This design was run with modified .lib files in place of the original ASAP7 PDK's. Gate delays, capacitances and power were changed (see the excerpt below), so these are not the results of the original ASAP7. The PDK's .lef, .gds and wire RC files are unchanged.

==> config.mk <==
export PLATFORM = asap7
export DESIGN_NAME = mux_2to1_arb
export DESIGN_NICKNAME = d
export VERILOG_FILES = /design/src/rtl/mux_2to1_arb.sv
export SDC_FILE = /design/constraint.sdc
export NUM_CORES = 1
export LEC_CHECK = 0
export BUFFER_PORTS_ARGS = -buffer_cell BUFx2_ASAP7_75t_R
export CAP_MARGIN = 10
export CELL_PAD_IN_SITES_DETAIL_PLACEMENT = 1
export CELL_PAD_IN_SITES_GLOBAL_PLACEMENT = 1
export CORE_AREA = 1 1 5.1 5.3
export CORNER = TC
export CTS_CLUSTER_SIZE = 40
export DETAILED_ROUTE_END_ITERATION = 16
export DIE_AREA = 0 0 6.1 6.3
export GPL_TIMING_DRIVEN = 0
export PLACE_DENSITY_LB_ADDON = 0.1
export REMOVE_ABC_BUFFERS = 1
export SYNTH_ARGS = -nofsm -noshare
export SYNTH_HDL_FRONTEND = slang
export SYNTH_SLANG_ARGS = --single-unit
export TC_NLDM_LIB_FILES = /design/modified/asap7sc7p5t_AO_RVT_TT_nldm_211120.lib /design/modified/asap7sc7p5t_INVBUF_RVT_TT_nldm_220122.lib /design/modified/asap7sc7p5t_OA_RVT_TT_nldm_211120.lib /design/modified/asap7sc7p5t_SIMPLE_RVT_TT_nldm_211120.lib /design/modified/asap7sc7p5t_SEQ_RVT_TT_nldm_220123.lib
==> constraint.sdc <==
# times in ps, capacitances in fF
create_clock -name clk -period 201 [get_ports clk]
set_input_delay 10.05 -clock clk [delete_from_list [all_inputs] [get_ports clk]]
set_output_delay 10.05 -clock clk [all_outputs]
set_load 3 [all_outputs]
==> src/rtl/mux_2to1_arb.sv <==
// Registered 2:1 arbitrating multiplexer with valid/ready handshakes on both sources and the sink.
// Define MUX_2TO1_ARB_RR_EN for round-robin contention; the default build uses fixed priority to A.
module mux_2to1_arb #(
   parameter int unsigned width = 2
) (
   input  logic             clk,
   input  logic             rst_n,
   input  logic [width-1:0] a,
   input  logic             a_valid,
   output logic             a_ready,
   input  logic [width-1:0] b,
   input  logic             b_valid,
   output logic             b_ready,
   output logic [width-1:0] c,
   output logic             c_valid,
   input  logic             c_ready,
   output logic             sel
);

   typedef enum logic [1:0] {
      GNT_NONE = 2'd0,
      GNT_A    = 2'd1,
      GNT_B    = 2'd2
   } grant_e;

   logic [width-1:0] c_q, c_d;
   logic             c_valid_q, c_valid_d;
   logic             sel_q, sel_d;
   logic             last_grant_q, last_grant_d;

   grant_e grant;
   logic   load;
   logic   accept_a;
   logic   accept_b;

   assign load = !c_valid_q || c_ready;

   always_comb begin
      grant = GNT_NONE;
      unique case ({a_valid, b_valid})
         2'b10:   grant = GNT_A;
         2'b01:   grant = GNT_B;
`ifdef MUX_2TO1_ARB_RR_EN
         2'b11:   grant = last_grant_q ? GNT_A : GNT_B;
`else
         2'b11:   grant = GNT_A;
`endif
         default: grant = GNT_NONE;
      endcase
   end

   // Ready is gated by rst_n so neither source sees a handshake while reset is held.
   assign a_ready  = rst_n && load && (grant == GNT_A);
   assign b_ready  = rst_n && load && (grant == GNT_B);
   assign accept_a = a_ready && a_valid;
   assign accept_b = b_ready && b_valid;

   always_comb begin
      c_d          = c_q;
      sel_d        = sel_q;
      c_valid_d    = c_valid_q;
      last_grant_d = last_grant_q;
      if (accept_a) begin
         c_d          = a;
         sel_d        = 1'b0;
         c_valid_d    = 1'b1;
         last_grant_d = 1'b0;
      end else if (accept_b) begin
         c_d          = b;
         sel_d        = 1'b1;
         c_valid_d    = 1'b1;
         last_grant_d = 1'b1;
      end else if (c_ready) begin
         c_valid_d    = 1'b0;
      end
   end

   // last_grant resets to B so the first contention after reset goes to A.
   always_ff @(posedge clk or negedge rst_n) begin
      if (!rst_n) begin
         c_q          <= '0;
         sel_q        <= 1'b0;
         c_valid_q    <= 1'b0;
         last_grant_q <= 1'b1;
      end else begin
         c_q          <= c_d;
         sel_q        <= sel_d;
         c_valid_q    <= c_valid_d;
         last_grant_q <= last_grant_d;
      end
   end

   assign c       = c_q;
   assign c_valid = c_valid_q;
   assign sel     = sel_q;

endmodule

==> asap7_excerpts/config.mk <==
# From asap7/config.mk (excerpt)
# A value set with ?= is a default, which the design's own settings replace.
export DONT_USE_CELLS          = *x1p*_ASAP7* *xp*_ASAP7*
export DONT_USE_CELLS          += SDF* ICG*
export MIN_ROUTING_LAYER       ?= M2
export MIN_CLK_ROUTING_LAYER   ?= M4
export MAX_ROUTING_LAYER       ?= M7
==> asap7_excerpts/tech.lef <==
# From asap7/lef/asap7_tech_1x_201209.lef (excerpt)
LAYER M1
  TYPE ROUTING ;
  DIRECTION VERTICAL ;
  PITCH 0.036 ;
  WIDTH 0.018 ;
END M1
LAYER M2
  TYPE ROUTING ;
  DIRECTION HORIZONTAL ;
  WIDTH 0.018 ;
  PITCH 0.045 0.036 ;
END M2
LAYER M3
  TYPE ROUTING ;
  DIRECTION VERTICAL ;
  PITCH 0.036 ;
  WIDTH 0.018 ;
END M3
LAYER M4
  TYPE ROUTING ;
  DIRECTION HORIZONTAL ;
  PITCH 0.048 ;
  WIDTH 0.024 ;
END M4
LAYER M5
  TYPE ROUTING ;
  DIRECTION VERTICAL ;
  PITCH 0.048 ;
  WIDTH 0.024 ;
END M5
LAYER M6
  TYPE ROUTING ;
  DIRECTION HORIZONTAL ;
  PITCH 0.064 ;
  WIDTH 0.032 ;
END M6
LAYER M7
  TYPE ROUTING ;
  DIRECTION VERTICAL ;
  PITCH 0.064 ;
  WIDTH 0.032 ;
  TYPE ROUTING ;
  DIRECTION VERTICAL ;
END M7
# From asap7/lef/asap7sc7p5t_28_R_1x_220121a.lef (excerpt)
SITE asap7sc7p5t
  CLASS CORE ;
  SIZE 0.054 BY 0.270 ;
END asap7sc7p5t
==> asap7_excerpts/setRC.tcl <==
# From asap7/setRC.tcl (excerpt)
# Resistance in kohm and capacitance in fF, per um of wire. Final timing uses extracted values instead.
set_layer_rc -layer M2 -resistance 4.62311E-02 -capacitance 1.84542E-01
set_layer_rc -layer M3 -resistance 3.63251E-02 -capacitance 1.53955E-01
set_layer_rc -layer M4 -resistance 2.03083E-02 -capacitance 1.89434E-01
set_layer_rc -layer M5 -resistance 1.93005E-02 -capacitance 1.71593E-01
set_layer_rc -layer M6 -resistance 1.18619E-02 -capacitance 1.76146E-01
set_layer_rc -layer M7 -resistance 1.25311E-02 -capacitance 1.47030E-01
set_wire_rc -signal -resistance 3.23151E-02 -capacitance 1.73323E-01
set_wire_rc -clock -resistance 5.13971E-02 -capacitance 1.44549E-01
==> asap7_excerpts/modified/cells.lib <==
/* modified .lib (not the original values) */
/* An excerpt, not the whole library; the values are the modified ones that the flow read. It holds,
   for a selection of cell families, the type with the most instances after synthesis (run 1). Some
   cells of the worst setup path after synthesis (run 1) are included. Delay tables are given for
   some arcs of that path, cut to the rows and columns near its slews and loads. Of an arc's
   conditions, only those that set its delay on the path are kept. The other tables are samples, cut
   to their first index points. All files have the units and conditions of the first. Other cells,
   attributes and tables are omitted. */
/* /design/modified/asap7sc7p5t_AO_RVT_TT_nldm_211120.lib (modified) */
library (asap7sc7p5t_AO_RVT_TT_nldm_211120) {
  delay_model : table_lookup;
  capacitive_load_unit (1,ff);
  leakage_power_unit : "1pW";
  time_unit : "1ps";
  voltage_unit : "1V";
  nom_voltage : 0.7;
  lu_table_template (delay_template_7x7_x1) {
    variable_1 : input_net_transition;
    variable_2 : total_output_net_capacitance;
  }
  cell (AO21x1_ASAP7_75t_R) {
    area : 0.08748;
    leakage_power () {
      value : 60.6665;
    }
    pin (Y) {
      direction : output;
      function : "(A1 * A2) + (B)";
      timing () {
        related_pin : "A1";
        timing_sense : positive_unate;
        timing_type : combinational;
        cell_rise (delay_template_7x7_x1) {
          index_1 ("5, 10");
          index_2 ("0.72, 1.44");
          values ( \
            "13.7994, 16.5078", \
            "14.7163, 17.4234" \
          );
        }
      }
    }
    pin (A1) {
      direction : input;
      capacitance : 0.567145;
    }
    pin (A2) {
      direction : input;
      capacitance : 0.58142;
    }
    pin (B) {
      direction : input;
      capacitance : 0.582152;
    }
  }
}
/* /design/modified/asap7sc7p5t_INVBUF_RVT_TT_nldm_220122.lib (modified) */
library (asap7sc7p5t_INVBUF_RVT_TT_nldm_211120) {
  lu_table_template (delay_template_7x7_x1) {
    variable_1 : input_net_transition;
    variable_2 : total_output_net_capacitance;
  }
  power_lut_template (power_template_7x7_x1) {
    variable_1 : input_transition_time;
    variable_2 : total_output_net_capacitance;
  }
  cell (BUFx3_ASAP7_75t_R) {
    area : 0.08748;
    leakage_power () {
      value : 83.9008;
    }
    pin (Y) {
      direction : output;
      function : "A";
      timing () {
        related_pin : "A";
        timing_sense : positive_unate;
        timing_type : combinational;
        cell_rise (delay_template_7x7_x1) {
          index_1 ("10, 20");
          index_2 ("1.44, 2.88");
          values ( \
            "20.5296, 23.4037", \
            "24.4792, 27.3247" \
          );
        }
      }
    }
    pin (A) {
      direction : input;
      capacitance : 0.62959;
    }
  }
  cell (INVx1_ASAP7_75t_R) {
    area : 0.04374;
    leakage_power () {
      value : 22.5099;
    }
    pin (Y) {
      direction : output;
      function : "!A";
      timing () {
        related_pin : "A";
        timing_sense : negative_unate;
        timing_type : combinational;
        cell_rise (delay_template_7x7_x1) {
          index_1 ("5, 10");
          index_2 ("0.72, 1.44");
          values ( \
            "6.76901, 9.64443", \
            "8.52537, 11.3836" \
          );
        }
      }
      internal_power () {
        related_pin : "A";
        rise_power (power_template_7x7_x1) {
          index_1 ("5, 10, 20");
          index_2 ("0.72, 1.44");
          values ( \
            "0.190874, 0.195868", \
            "0.182492, 0.187204", \
            "0.179553, 0.182531" \
          );
        }
      }
    }
    pin (A) {
      direction : input;
      capacitance : 0.663323;
    }
  }
}
/* /design/modified/asap7sc7p5t_OA_RVT_TT_nldm_211120.lib (modified) */
library (asap7sc7p5t_OA_RVT_TT_nldm_211120) {
  lu_table_template (delay_template_7x7_x1) {
    variable_1 : input_net_transition;
    variable_2 : total_output_net_capacitance;
  }
  power_lut_template (power_template_7x7_x1) {
    variable_1 : input_transition_time;
    variable_2 : total_output_net_capacitance;
  }
  cell (OA211x2_ASAP7_75t_R) {
    area : 0.11664;
    pin (Y) {
      direction : output;
      function : "(A1 * B * C) + (A2 * B * C)";
      timing () {
        related_pin : "A1";
        timing_sense : positive_unate;
        timing_type : combinational;
        cell_fall (delay_template_7x7_x1) {
          index_1 ("10, 20, 40");
          index_2 ("1.44, 2.88");
          values ( \
            "49.3556, 55.2534", \
            "52.8695, 58.7985", \
            "60.3209, 66.173" \
          );
        }
      }
    }
    pin (A1) {
      direction : input;
      capacitance : 0.356307;
    }
    pin (A2) {
      direction : input;
      capacitance : 0.377343;
    }
    pin (B) {
      direction : input;
      capacitance : 0.287483;
    }
    pin (C) {
      direction : input;
      capacitance : 0.295251;
    }
  }
  cell (OA22x2_ASAP7_75t_R) {
    area : 0.1458;
    leakage_power () {
      value : 110.683;
    }
    pin (Y) {
      direction : output;
      function : "(A1 * B1) + (A1 * B2) + (A2 * B1) + (A2 * B2)";
      timing () {
        related_pin : "B1";
        timing_sense : positive_unate;
        timing_type : combinational;
        when : "(A1 * !A2 * !B2)";
        cell_rise (delay_template_7x7_x1) {
          index_1 ("10, 20");
          index_2 ("1.44, 2.88, 5.76");
          values ( \
            "35.4731, 41.01, 50.6419", \
            "39.0847, 44.6086, 54.1785" \
          );
        }
      }
      internal_power () {
        related_pin : "B2";
        when : "(!A1 * A2 * !B1)";
        rise_power (power_template_7x7_x1) {
          index_1 ("5, 10");
          index_2 ("1.44, 2.88, 5.76");
          values ( \
            "0.192296, 0.201654, 0.211298", \
            "0.188439, 0.197443, 0.207252" \
          );
        }
      }
    }
    pin (A1) {
      direction : input;
      capacitance : 0.399482;
    }
    pin (A2) {
      direction : input;
      capacitance : 0.42768;
    }
    pin (B1) {
      direction : input;
      capacitance : 0.365111;
    }
    pin (B2) {
      direction : input;
      capacitance : 0.404901;
    }
  }
}
/* /design/modified/asap7sc7p5t_SIMPLE_RVT_TT_nldm_211120.lib (modified) */
library (asap7sc7p5t_SIMPLE_RVT_TT_nldm_211120) {
  lu_table_template (delay_template_7x7_x1) {
    variable_1 : input_net_transition;
    variable_2 : total_output_net_capacitance;
  }
  cell (AND2x2_ASAP7_75t_R) {
    area : 0.08748;
    leakage_power () {
      value : 91.3695;
    }
    pin (Y) {
      direction : output;
      function : "(A * B)";
      timing () {
        related_pin : "A";
        timing_sense : positive_unate;
        timing_type : combinational;
        cell_rise (delay_template_7x7_x1) {
          index_1 ("5, 10, 20");
          index_2 ("1.44, 2.88, 5.76");
          values ( \
            "17.267, 20.451, 25.983", \
            "18.3433, 21.5178, 27.071", \
            "20.3947, 23.5637, 29.1027" \
          );
        }
      }
    }
    pin (A) {
      direction : input;
      capacitance : 0.454326;
    }
    pin (B) {
      direction : input;
      capacitance : 0.494743;
    }
  }
  cell (NAND2x1_ASAP7_75t_R) {
    area : 0.08748;
    leakage_power () {
      value : 32.8448;
    }
    pin (Y) {
      direction : output;
      function : "(!A) + (!B)";
      timing () {
        related_pin : "A";
        timing_sense : negative_unate;
        timing_type : combinational;
        cell_rise (delay_template_7x7_x1) {
          index_1 ("5, 10");
          index_2 ("0.72, 1.44, 2.88");
          values ( \
            "10.4809, 13.4747, 19.314", \
            "12.2134, 15.3055, 21.1254" \
          );
        }
      }
    }
    pin (A) {
      direction : input;
      capacitance : 0.712932;
    }
    pin (B) {
      direction : input;
      capacitance : 0.713038;
    }
  }
  cell (NOR2x1_ASAP7_75t_R) {
    area : 0.08748;
    leakage_power () {
      value : 36.1076;
    }
    pin (Y) {
      direction : output;
      function : "(!A * !B)";
      timing () {
        related_pin : "B";
        timing_sense : negative_unate;
        timing_type : combinational;
        cell_rise (delay_template_7x7_x1) {
          index_1 ("10, 20, 40, 80");
          index_2 ("0.72, 1.44");
          values ( \
            "9.03351, 11.8383", \
            "11.4184, 14.7174", \
            "14.5783, 18.9849", \
            "18.5073, 24.5129" \
          );
        }
      }
    }
    pin (A) {
      direction : input;
      capacitance : 0.961306;
    }
    pin (B) {
      direction : input;
      capacitance : 0.976493;
    }
  }
  cell (TIEHIx1_ASAP7_75t_R) {
    area : 0.04374;
    leakage_power () {
      value : 0.543636;
    }
    pin (H) {
      direction : output;
      function : "1";
    }
  }
}
/* /design/modified/asap7sc7p5t_SEQ_RVT_TT_nldm_220123.lib (modified) */
library (asap7sc7p5t_SEQ_RVT_TT_nldm_220123) {
  lu_table_template (delay_template_7x7) {
    variable_1 : input_net_transition;
    variable_2 : total_output_net_capacitance;
  }
  power_lut_template (passive_power_template_7x1) {
    variable_1 : input_transition_time;
  }
  cell (DFFASRHQNx1_ASAP7_75t_R) {
    area : 0.37908;
    leakage_power () {
      value : 100.994;
    }
    pin (QN) {
      direction : output;
      function : "IQN";
      timing () {
        related_pin : "CLK";
        timing_sense : non_unate;
        timing_type : rising_edge;
        cell_fall (delay_template_7x7) {
          index_1 ("5, 10");
          index_2 ("0.72, 1.44");
          values ( \
            "43.4225, 48.2504", \
            "44.8431, 49.6821" \
          );
        }
      }
    }
    pin (CLK) {
      direction : input;
      capacitance : 0.337916;
      internal_power () {
        when : "(!D * !RESETN * !SETN * !QN)";
        rise_power (passive_power_template_7x1) {
          index_1 ("5, 10");
          values ( \
            "0.307066, 0.303724" \
          );
        }
      }
    }
    pin (D) {
      direction : input;
      capacitance : 0.410026;
    }
    pin (RESETN) {
      direction : input;
      capacitance : 0.540047;
    }
    pin (SETN) {
      direction : input;
      capacitance : 0.787999;
    }
    ff (IQN,IQNN) {
      clear : "!SETN";
      clocked_on : "CLK";
      next_state : "!D";
      preset : "!RESETN";
    }
  }
}
(results with the modified .lib)
== Word-level counts from Yosys, hierarchy flattened ==
Index checks and enable logic that the tools add are counted.
W data, S select, Z words.
Operators by class
  eq/ne operators: 5
  muxes and demuxes: 8
  reduce and logical (&&, ||, !) cells: 10
Operators with widths (count)
  $eq A2 B2 Y1 const B: 3
  $logic_and A1 B1 Y1: 5
  $mux W1: 5
  $eq A2 B1 Y1 const B: 2
  $mux W2: 2
  $pmux W2 S2: 1
  $reduce_bool A3 Y1: 1
  $reduce_bool A2 Y1: 1
  $reduce_or A2 Y1: 1
  $logic_not A1 Y1: 1
  $logic_or A1 B1 Y1: 1
Word-level totals
  bits in registers: 4
  bits of input ports: 9
  output and inout port bits: 6
  logic and storage cells: 26

== Depth between registers and ports, before layout ==
Gate-level depths: netlist (run 1).
  depth in word-level cells: 8
  mapped depth: 4
  gate-level depth less buffers: 4

== Worst setup path before layout (run 1) ==
Ideal clock, no wire load.
  kind: register -> register
  from: register c_valid_q (netlist: c_valid)
  to: register c_q[0] (netlist: c[0])
  setup time: 15.4 ps
  arrival time: 171.0 ps
  data required time: 185.6 ps
  slack: 14.6 ps
  stages on the path, launching flop included: 5
  buffers on the path: 1
  clock period less this slack: 186.4 ps
  cells stage by stage: DFFASRHQNx1 OA211x2 NOR2x1 OA22x2 BUFx3
On the way
  word-level cells in the longest chain between the ends: 6
  elaborated cells between the ends (all ways): 9
  those cells by class: mux (1); reduce/logical (8)
Ends and longest elaborated chain
  start, declared: RTL line 27  | logic c_valid_q, c_valid_d;
  start signal, assigned: RTL line 88  | c_valid_q <= c_valid_d;
  $logic_not A1 Y1 *: RTL line 36  | assign load = !c_valid_q || c_ready;
  $logic_or A1 B1 Y1 *: RTL line 36
  $logic_and A1 B1 Y1 *: RTL line 53, 54
  $logic_and A1 B1 Y1 (on tied branches): RTL line 53, 54
  $logic_and A1 B1 Y1 (on tied branches): RTL line 55, 56
  $mux W2 / $reduce_bool A2 Y1 (equally long branches)
  end signal, assigned: RTL line 81  | c_q <= '0;
  end signal, assigned: RTL line 86  | c_q <= c_d;
  end, declared: RTL line 26  | logic [width-1:0] c_q, c_d;
Mark *: on every way between the ends. The rest lies on a longest branch, timed or not.
A chain may end at the register's enable or synchronous reset.

== Worst setup path in the final report (run 1) ==
  from: register c_valid_q (netlist: c_valid)
  to: output b_ready
On the way
  word-level cells in the longest chain between the ends: 4
Ends and longest elaborated chain
  $logic_not A1 Y1: RTL line 36
  $logic_or A1 B1 Y1: RTL line 36
  $logic_and A1 B1 Y1 (2 in a row): RTL line 54  | assign b_ready = rst_n && load && (grant == GNT_B);
  end, declared: RTL line 13  | output logic b_ready,
No other way between the ends.

== The excerpt's cells in the synthesized netlist (run 1) ==
Cells by type
  INVx1: count 7, total area 0.306 µm²
  DFFASRHQNx1: count 4, total area 1.516 µm²
  AND2x2: count 3, total area 0.262 µm²
  OA22x2: count 2, total area 0.292 µm²
  AO21x1: count 2, total area 0.175 µm²
  BUFx3: count 2, total area 0.175 µm²
  NOR2x1: count 2, total area 0.175 µm²
  OA211x2: count 1, total area 0.117 µm²
  NAND2x1: count 1, total area 0.087 µm²
  TIEHIx1: count 1, total area 0.044 µm²
  other types (3): count 4, total area 0.510 µm²
  all cells: count 29, total area 3.660 µm²

== Cell delays on the worst setup path before layout (run 1) ==
Ideal clock, no wire load.
Launch
  kind: register -> register
  clock arrival at the launching flip-flop: 0.0 ps
Arcs
  DFFASRHQNx1: pins CLK->QN, transitions rise->fall, input slew 0.0 ps, fanout 3, output load 1.42 fF, cell delay 46.7 ps
  OA211x2: pins A1->Y, transitions fall->fall, input slew 22.9 ps, fanout 4, output load 2.87 fF, cell delay 59.8 ps
  NOR2x1: pins B->Y, transitions fall->rise, input slew 30.7 ps, fanout 1, output load 0.37 fF, cell delay 11.2 ps
  OA22x2: pins B1->Y, transitions rise->rise, input slew 13.0 ps, fanout 1, output load 0.63 fF, cell delay 33.5 ps
  BUFx3: pins A->Y, transitions rise->rise, input slew 13.3 ps, fanout 1, output load 0.41 fF, cell delay 19.8 ps
End of the path
  arrival time: 171.0 ps
  data required time: 185.6 ps
  slack: 14.6 ps

(results with the modified .lib)
==> run summary, run 1 <==
final setup margin -> -0.492 ps
Hold Path Class -> primary input to register
Longest Clk Path Bufs -> 2
adder-cell share of the synthesized area -> 0%
CTS clock-pin slew for the worst setup and hold paths -> 11 ps
main combinational cell family by area after synthesis -> compound AO/OA/AOI/OAI gates
critical path cell sequence -> OA211x2 -> AND2x2 -> BUFx6f
R2R Setup Slk -> 7 ps
ratio of cells with drive above 1 in the final layout -> 64.0%
Post-Syn Instances -> 29
area grow syn2layout -> 67.3%
clock net sink count -> 4
CTS buffer count -> 3
hold violation total from the final report -> 0
Max-slew headroom -> 91.8%
routed vias -> 306
status -> complete, but fails checks
synth warn -> 1
Tcrit/Tclk final -> 100%
via count of the first global-routing pass -> 356
Post-Syn Area -> 3.66 µm²
Die Wd -> 6.10 µm
Async S/R FF share, synth -> 100%
Worst-Skew Late Latency -> 41 ps
H-tree Lvls -> 1
r2r startpoint -> c_valid$_DFFE_PN0P_
Top FF cell, synth -> DFFASRHQNx1
Slew Viols, Final -> 0
nets@finish -> 61
Yosys reg bits -> 4
Top Usage Layer GRT -> M3
Port Buffers -> 14
crit path capture -> b_ready
Max stage delay on crit path -> 55 ps
M4 Usage GRT -> 3.33%
CTS root buf -> BUFx2
Total Routing Usage GR -> 3.16%
Worst EP arrival -> 191 ps
mean post-synth cell area -> 0.126 µm²
Setup crit end kind -> output port
crit-path max FO -> 3
fmax -> 4960 MHz
dominant cells by area after synthesis -> DFFASRHQNx1 41%, INVx1 8.4%, OA22x2 8.0%
row count -> 15
RR Endpoint -> c[0]$_DFFE_PN0P_
Setup WS pre-CTS -> 23.4 ps
Die ar. -> 38.4 µm²
GP Congestion -> 0.492
VDD IR max -> 2.63 mV
failing checks -> negative setup slack
crit path time final -> 201 ps
compound-gate portion of the synthesized area -> 25.9%
most common cell in the netlist -> INVx1
simple-gate share of the synthesized area -> 14.3%
WHS -> 2.60 ps
DPL Wire Length -> 69 µm
Routed Antenna Nets -> 0
drt first pass iters -> 2
PwrDens -> 15500 nW/µm²
largest net degree at the start of global routing -> 5
final WL -> 83 µm
Clock Skews -> 1.38 ps
Distinct cells, synth -> 13
grt ovf -> 0
xor/xnor share of the synthesized area -> 0%
ANT cells -> 0
top cells by count, synth -> 7 x INVx1, 4 x DFFASRHQNx1, 3 x AND2x2
via/cell ratio -> 3.83
die height -> 6.30 µm
Seq/Total Area, Yosys -> 41.4%
RSZ-0062 raised after global routing -> true
Crit Path Class -> register to output port
max-cap viol count -> 0
Initial DRC Count -> 4
Routed WL per cell -> 1.04 µm
CTS tree -> done
actual slew at the worst max-slew pin -> 26.3 ps
final core occ -> 37.3%
M2 usage -> 4.92%
first-pass GRT wire length -> 144 µm
num ports -> 15
Setup Viol. Count Final -> 1
Starting Density -> 22.3%
Leakage -> 1.87 nW
M3 GRT Util -> 5.78%
drt drc -> 0
CP required -> 191 ps
critical path launch point -> c_valid$_DFFE_PN0P_
core outline area -> 16.4 µm²
slowest cell on the critical path -> OA211x2
Critical Path Start Type -> register
Yosys top cell area share -> 41.4%
Yosys top cell by area -> DFFASRHQNx1
r2r worst-path depth -> 4
==> flip-flops by register name, indices dropped and copies added, names as in the netlist <==
register	count
c	2
c_valid	1
sel	1
==> through the flow <==
step	instance area, µm²	total power [mW]	instances	setup TNS (ps)
6_report	6.12	0.0949	80	-0.492
5_1_grt	6.12	0.0981	80	-10.7
4_1_cts	6.12	0.0959	80	-7.35
3_5_place_dp	5.37	0.0627	73	0
3_3_place_gp	5.37	0.0623	73	0
2_1_floorplan	3.47	0.0505	29	0
==> final cells by class <==
cell class / count / area [µm²]
sequential: 4 / 1.52
fill: 113 / 10.3
tap: 30 / 0.875
multi-input combinational: 14 / 1.53
timing repair buffer: 18 / 1.49
inverter: 7 / 0.321
clock buffer: 3 / 0.219
tie: 4 / 0.175
==> metal layers <==
layer	wire, µm	vias up
M7	0	-
M6	0	0
M5	3	0
M4	13	7
M3	39	18
M2	26	154
M1	-	127
==> kinds of logic after synthesis <==
| family | Yosys count |
|---|---|
| simple gates | 6 |
| other cells | 1 |
| flops | 4 |
| compound gates | 8 |
| buf+inv | 10 |
==> timing repair <==
action                                  4_1_cts  5_1_grt
cloned                                        0        0
hold endpoints to repair                      4        0
pin swaps                                     4        4
endpoints found under the setup margin        2        3
setup buffers                                 2        0
resized for setup                             8        0
hold buffers                                  2        0
==> how the worst min path moves through the flow <==
stage                       start                  end  slack [ps]  cells after the start
after CTS                 b_valid  c_valid$_DFFE_PN0P_           2                      2
after floorplan             rst_n     c[0]$_DFFE_PN0P_          -8                      0
final                     b_valid  c_valid$_DFFE_PN0P_           3                      2
after detailed placement    rst_n  c_valid$_DFFE_PN0P_          14                      1
after global routing      b_valid  c_valid$_DFFE_PN0P_           1                      2
after global placement      rst_n  c_valid$_DFFE_PN0P_          14                      1
==> cells in the final DEF, fill, tap and decap left out <==
cell type     n
OA22x2        2
TIEHIx1       4
INVx2         1
NOR2x1        2
AO221x2       1
AND2x2        3
AO21x1        2
INVx1         6
DFFASRHQNx1   4
OA211x2       1
BUFx3         2
NAND2x2       1
BUFx2        17
OA21x2        2
BUFx6f        2
==> worst max-delay path, delay by kind of cell (launching register included) <==
| kind | cells | cell delay [ps] |
|---|---|---|
| AOI/OAI and AO/OA | 1 | 55 |
| buffers and inverters | 1 | 21 |
| and+or+nand+nor | 1 | 22 |
| DFF | 1 | 52 |
==> power by group <==
group | switching, mW | internal [mW]
logic | 0.0129 | 0.0215
registers | 0.00242 | 0.0291
clock network | 0.00813 | 0.0209
total | 0.0235 | 0.0714
(Power assumes the default switching activity.)
==> inputs of run 2 (changes only) <==
BUFFER_PORTS_ARGS = default   (was -buffer_cell BUFx2_ASAP7_75t_R)
DONT_BUFFER_PORTS = 1   (was default)
GPL_TIMING_DRIVEN = 1   (was 0)
(results with the modified .lib)
==> run 2 against run 1 <==
Against the previous run: combinational power fell by 23%; largest power group is now registers; utilization shrank 4.3 points; maximum frequency fell by 1.5%; cell area is 11% lower; final cell count fell by 11%; the flow still finishes with violations (negative setup slack); power decreased by 8.5%; setup slack worse by 3.0 ps; critical endpoint is now a_ready; die area unchanged; clock skew up 0.18 ps; sequential power barely moved; flip-flop and latch count is the same; via count down 5.6%.
==> run summary, run 2 (synthesized netlist as in run 1, its figures left out) <==
crit path time final -> 205 ps (+3.05 ps)
commonest non-fill, non-tap cell in the layout -> BUFx2
CTS clock-pin slew for the worst setup and hold paths -> 11 ps (about the same)
DPL Wire Length -> 66.4 µm (-3.8%)
Port Buffers -> 0 (-14)
row count -> 15 (unchanged)
failing checks -> negative setup slack
VDD IR max -> 2.23 mV (-15%)
routed vias -> 289 (-5.6%)
ratio of cells with drive above 1 in the final layout -> 56.1% (-7.9 points)
grt ovf -> 0 (unchanged)
post-route cell area -> 5.42 µm² (-11%)
Routed Antenna Nets -> 0 (unchanged)
Psw -> 0.0217 mW (-7.7%)
Tcrit/Tclk final -> 102% (+1.5 points)
postcts setup bufs -> 0 (-2)
final WL -> 84 µm (+1.2%)
PwrDens -> 16000 nW/µm² (+3.3%)
final setup margin -> -3.54 ps (-3.05 ps)
ANT cells -> 0 (unchanged)
Routed WL per cell -> 1.18 µm (+14%)
final core occ -> 33.1% (-4.3 points)
H-tree Lvls -> 1 (unchanged)
drt drc -> 0 (unchanged)
core outline area -> 16.4 µm² (unchanged)
status -> complete, but fails checks
Worst EP arrival -> 194 ps (+3 ps)
RSZ-0062 raised after global routing -> true
clock power share -> 33.4% (+2.8 points)
largest net degree at the start of global routing -> 5 (unchanged)
die height -> 6.30 µm (unchanged)
Die Wd -> 6.10 µm (unchanged)
Worst-Skew Late Latency -> 41 ps (about the same)
Slew Viols, Final -> 0 (unchanged)
filler cell count -> 110 (-2.7%)
Max-slew headroom -> 87.9% (-3.8 points)
Pint -> 0.0651 mW (-8.8%)
Die ar. -> 38.4 µm² (unchanged)
Setup Viol. Count Final -> 1 (unchanged)
most frequent cells in the layout -> 11 x BUFx2, 6 x INVx1, 4 x DFFASRHQNx1, 4 x TIEHIx1
Initial DRC Count -> 0 (-4)
slowest cell on the critical path -> DFFASRHQNx1
hold violation total from the final report -> 0 (unchanged)
Gate power share -> 30.4% (-5.8 points)
first-pass GRT wire length -> 132 µm (-8.3%)
via/cell ratio -> 4.07 (+6.4%)
critical path cell sequence -> OA21x2 -> NAND2x2 -> INVx2 -> BUFx6f
Critical Path Start Type -> register
clock net sink count -> 4 (unchanged)
fmax -> 4890 MHz (-1.5%)
CTS root buf -> BUFx2
Max stage delay on crit path -> 52 ps (-3 ps)
max-cap viol count -> 0 (unchanged)
Setup WS pre-CTS -> 25.5 ps (+2.17 ps)
switching share of power -> 25.0% (+0.22 points)
number of flip-flops in the largest register -> 2 (unchanged)
Clock Skews -> 1.56 ps (+0.175 ps)
via count of the first global-routing pass -> 293 (-18%)
Sequential Power Share -> 36.2% (+3.0 points)
Hold Path Class -> primary input to register
nets@finish -> 52 (-15%)
r2r worst-path depth -> 5 (+1)
Starting Density -> 22.3% (unchanged)
actual slew at the worst max-slew pin -> 38.6 ps (+12.3 ps)
DP Area -> 4.43 µm² (-17%)
area grow syn2layout -> 48.2%
Longest Clk Path Bufs -> 2 (unchanged)
drt first pass iters -> 1 (-1)
Setup crit end kind -> output port
Crit Path Class -> register to output port
CTS buffer count -> 3 (unchanged)
GP Congestion -> 0.509 (+3.4%)
num ports -> 15 (unchanged)
setup TNS -> -3.54 ps (-3.05 ps)
crit-path max FO -> 4 (+1)
Hold Path Stages -> 3 (+1)
CTS tree -> done
CP required -> 191 ps (about the same)
Leakage -> 1.52 nW (-19%)
Total Routing Usage GR -> 3.10% (-0.056 points)
-- run 2: changes by cell type in the layout (fill, tap and decap cells not counted) --
cell / delta
BUFx6f: -1
AND2x4: +1
BUFx2: -6
BUFx3: -2
AND2x2: -1
-- run 2: area by class of cell --
type | instances | area [µm²] | share of cell area, %
tap | 30 | 0.875 | 16.1
sequential | 4 | 1.52 | 28.0
timing repair buffer | 9 | 0.729 | 13.4
multi-input combinational | 14 | 1.59 | 29.3
inverter | 7 | 0.321 | 5.91
tie | 4 | 0.175 | 3.23
clock buffer | 3 | 0.219 | 4.03
-- run 2: stage by stage --
| step | cells | hold slack [ps] | power (mW) |
|---|---|---|---|
| detailed placement | 60 | -7.38 | 0.0527 |
| finish | 71 | 5.39 | 0.0868 |
| CTS | 71 | 5.15 | 0.0869 |
| global placement | 60 | -7.40 | 0.0527 |
| global route | 71 | 3.31 | 0.0904 |
| floorplan | 29 | -7.52 | 0.0505 |
-- run 2: worst paths after layout --
path                                           from                   to  slack (ps)
worst max register to register  c_valid$_DFFE_PN0P_  c_valid$_DFFE_PN0P_          16
worst max-delay path            c_valid$_DFFE_PN0P_              a_ready          -4
max in group asynchronous                     rst_n     c[0]$_DFFE_PN0P_         176
min in group asynchronous                     rst_n  c_valid$_DFFE_PN0P_          10
worst min-delay path                        c_ready  c_valid$_DFFE_PN0P_           5
worst min register to register     c[0]$_DFFE_PN0P_     c[0]$_DFFE_PN0P_          85
-- run 2: routing by layer --
| layer | GRT usage [%] | wire (µm) | vias to the layer above |
|---|---|---|---|
| M4 | 4.01 | 13 | 8 |
| M5 | 2.07 | 4 | 0 |
| M6 | 0 | 0 | 0 |
| M3 | 4.56 | 33 | 18 |
| M1 | - | - | 109 |
| M7 | 0 | 0 | - |
| M2 | 5.25 | 33 | 154 |
-- run 2: worst max-delay path: cells and delay by family, from the launching register on --
| kind | cells | cell delay (ps) |
|---|---|---|
| flops | 1 | 52 |
| compound gates | 1 | 47 |
| buf+inv | 2 | 33 |
| simple gates | 1 | 19 |
-- run 2: repair_timing --
item                                    4_1_cts  5_1_grt
pin swaps                                     2        2
hold endpoints to repair                      8        0
endpoints found under the setup margin        1        2
resized for setup                             4        1
hold buffers                                  8        0
-- run 2: power by group through the flow --
stage / combinational [mW] / sequential (mW) / clock (mW)
5_1_grt: 0.0276 / 0.0316 / 0.0312
4_1_cts: 0.0264 / 0.0315 / 0.0291
2_1_floorplan: 0.0189 / 0.0316 / 0
6_report: 0.0264 / 0.0314 / 0.0290
3_3_place_gp: 0.0209 / 0.0318 / 0
3_5_place_dp: 0.0209 / 0.0318 / 0
==> inputs of run 3 (changes only) <==
ABC_AREA = 1   (was default)
(results with the modified .lib)
==> run 3 against run 2 <==
Against the previous run: the run now ends clean; highest routed layer unchanged; final cell count increased by 15%; routed wire length increased by 2.4%; critical endpoint unchanged; synthesized cell count increased by 28%.
==> run summary, run 3 <==
Crit Path Class -> register to output port
via/cell ratio -> 3.99 (-2.0%)
RSZ-0062 raised after global routing -> false
Starting Density -> 27.3% (+5.0 points)
largest net degree at the start of global routing -> 7 (+2)
Worst-Skew Late Latency -> 41 ps (about the same)
Distinct cells, synth -> 14 (+1)
Tcrit/Tclk final -> 96.9% (-4.9 points)
area grow syn2layout -> 40.4%
Yosys top cell by area -> DFFASRHQNx1
Port Buffers -> 0 (unchanged)
Top FF cell, synth -> DFFASRHQNx1
Total Routing Usage GR -> 3.18% (+0.076 points)
Post-Syn Instances -> 37 (+28%)
die height -> 6.30 µm (unchanged)
row count -> 15 (unchanged)
Resized cells post-CTS -> 0 (-4)
clock net sink count -> 4 (unchanged)
actual slew at the worst max-slew pin -> 45.9 ps (+7.36 ps)
CTS tree -> done
nets@finish -> 63 (+21%)
crit path time final -> 195 ps (-9.87 ps)
Max stage delay on crit path -> 58 ps (+6 ps)
Clock Skews -> 1.72 ps (+0.163 ps)
CTS clock-pin slew for the worst setup and hold paths -> 11 ps (about the same)
via count of the first global-routing pass -> 394 (+34%)
multi-input logic area -> 2.10 µm² (+32%)
slowest cell on the critical path -> DFFASRHQNx1
Routed Antenna Nets -> 0 (unchanged)
Leakage -> 1.42 nW (-6.5%)
number of flip-flops in the largest register -> 2 (unchanged)
final WL -> 86 µm (+2.4%)
crit-path max FO -> 6 (+2)
DP Area -> 5.34 µm² (+20%)
status -> finished, final reports clean
postcts setup bufs -> 0 (unchanged)
H-tree Lvls -> 1 (unchanged)
hold violation total from the final report -> 0 (unchanged)
dominant cells by area after synthesis -> DFFASRHQNx1 34%, NAND3x1 14%, INVx1 12%
most common cell in the netlist -> INVx1
CTS root buf -> BUFx2
Routed WL per cell -> 1.05 µm (-11%)
Setup Viol. Count Final -> 0 (-1)
post-route cell area -> 6.28 µm² (+16%)
VDD IR max -> 2.09 mV (-6.3%)
top cells by count, synth -> 12 x INVx1, 4 x DFFASRHQNx1, 4 x NAND3x1
setup TNS -> 0 ps (+3.54 ps)
hold buffer count at cts -> 10 (+2)
Setup crit end kind -> output port
Slew Viols, Final -> 0 (unchanged)
Post-Syn Area -> 4.48 µm² (+22%)
grt ovf -> 0 (unchanged)
final core occ -> 38.3% (+5.2 points)
CP required -> 191 ps (about the same)
Seq/Total Area, Yosys -> 33.9% (-7.6 points)
routed vias -> 327 (+13%)
max-cap viol count -> 0 (unchanged)
Setup WS pre-CTS -> 31.2 ps (+5.68 ps)
synth warn -> 1 (unchanged)
Die ar. -> 38.4 µm² (unchanged)
register area -> 1.52 µm² (unchanged)
Buf/Inv on CP -> 2 (unchanged)
DPL Wire Length -> 77.1 µm (+16%)
drt first pass iters -> 1 (unchanged)
PwrDens -> 14500 nW/µm² (-9.4%)
Non-Filler Instances -> 82 (+15%)
Async S/R FF share, synth -> 100% (unchanged)
Hold Path Class -> primary input to register
Critical Path Start Type -> register
first-pass GRT wire length -> 145 µm (+9.8%)
final setup margin -> 6.33 ps (+9.87 ps)
cell total after placement -> 69 (+15%)
Die Wd -> 6.10 µm (unchanged)
GP Congestion -> 0.478 (-6.1%)
most frequent cells in the layout -> 13 x BUFx2, 12 x INVx1, 4 x NAND3x1, 4 x DFFASRHQNx1, 4 x TIEHIx1
filler cell count -> 122 (+11%)
core outline area -> 16.4 µm² (unchanged)
Top delay family on crit path -> flip-flops
fmax -> 5140 MHz (+5.1%)
num ports -> 15 (unchanged)
Initial DRC Count -> 0 (unchanged)
Yosys top cell area share -> 33.9% (-7.6 points)
critical path cell sequence -> INVx3 -> AOI21x1 -> NAND2x1 -> INVx1
CTS buffer count -> 3 (unchanged)
mean post-synth cell area -> 0.121 µm² (-4.1%)
Yosys reg bits -> 4 (unchanged)
Longest Clk Path Bufs -> 2 (unchanged)
drt drc -> 0 (unchanged)
ANT cells -> 0 (unchanged)
ratio of cells with drive above 1 in the final layout -> 36.5% (-20 points)
Max-slew headroom -> 85.6% (-2.3 points)
commonest non-fill, non-tap cell in the layout -> BUFx2
Worst EP arrival -> 185 ps (-10 ps)
run 3: cell types whose count changed after synthesis, moves of 2 or more:
cell and change:
OA22x2 -2, BUFx3 -2, INVx1 +5, NAND2x2 +2
NAND2x1 +2, NAND3x1 +4, AOI21x1 +3, OA21x2 -2
AND2x2 -3, INVx3 +2
run 3: stage by stage:
| step | hold WS (ps) | power [mW] |
|---|---|---|
| 2_1_floorplan | -7.52 | 0.0542 |
| 3_3_place_gp | -7.41 | 0.0558 |
| 3_5_place_dp | -7.40 | 0.0563 |
| 4_1_cts | 2.69 | 0.0922 |
| 5_1_grt | 3.98 | 0.0943 |
| 6_report | 3.29 | 0.0911 |
run 3: area by class of cell:
type	instances	share of cell area (%)
Clock buffer	3	3.48
Inverter	14	10.7
Tie cell	4	2.78
Sequential cell	4	24.1
Multi-Input combinational cell	17	33.4
Tap cell	30	13.9
Timing Repair Buffer	10	11.6
run 3: power by group:
part	switching, mW	total (mW)	internal [mW]	leakage [nW]
Combinational	0.0172	0.0323	0.0151	1.09
Clock	0.00784	0.0287	0.0208	0.0839
Sequential	0.00193	0.0302	0.0282	0.242
run 3: kinds of logic (layout without fill, tap and decap cells):
kind of cell	Yosys count	after routing	synth area share [%]
other	1	4	0.977
and+or+nand+nor	11	11	30.9
buffers and inverters	15	27	18.2
DFF	4	4	33.9
AOI/OAI and AO/OA	6	6	16.0
run 3: metal layers:
layer | wire, µm | GRT usage (%) | vias up
M3 | 45 | 6.59 | 17
M5 | 9 | 3.37 | 0
M4 | 7 | 1.26 | 12
M2 | 24 | 4.31 | 165
M7 | 0 | 0 | -
M1 | - | - | 133
M6 | 0 | 0 | 0
run 3: worst min-delay path, delay by kind of cell:
kind / cells / cell delay [ps]
compound gates: 2 / 39
buf+inv: 1 / 5
run 3: worst paths after layout:
check / slack, ps / to / startpoint / cells after the start
max in group asynchronous: 176 / c[1]$_DFFE_PN0P_ / rst_n / 3
worst min register to register: 77 / c_valid$_DFFE_PN0P_ / c_valid$_DFFE_PN0P_ / 2
worst min-delay path: 3 / c_valid$_DFFE_PN0P_ / b_valid / 3
worst max-delay path: 6 / a_ready / c_valid$_DFFE_PN0P_ / 4
min in group asynchronous: 10 / sel$_DFFE_PN0P_ / rst_n / 3
worst max register to register: 12 / sel$_DFFE_PN0P_ / c_valid$_DFFE_PN0P_ / 5
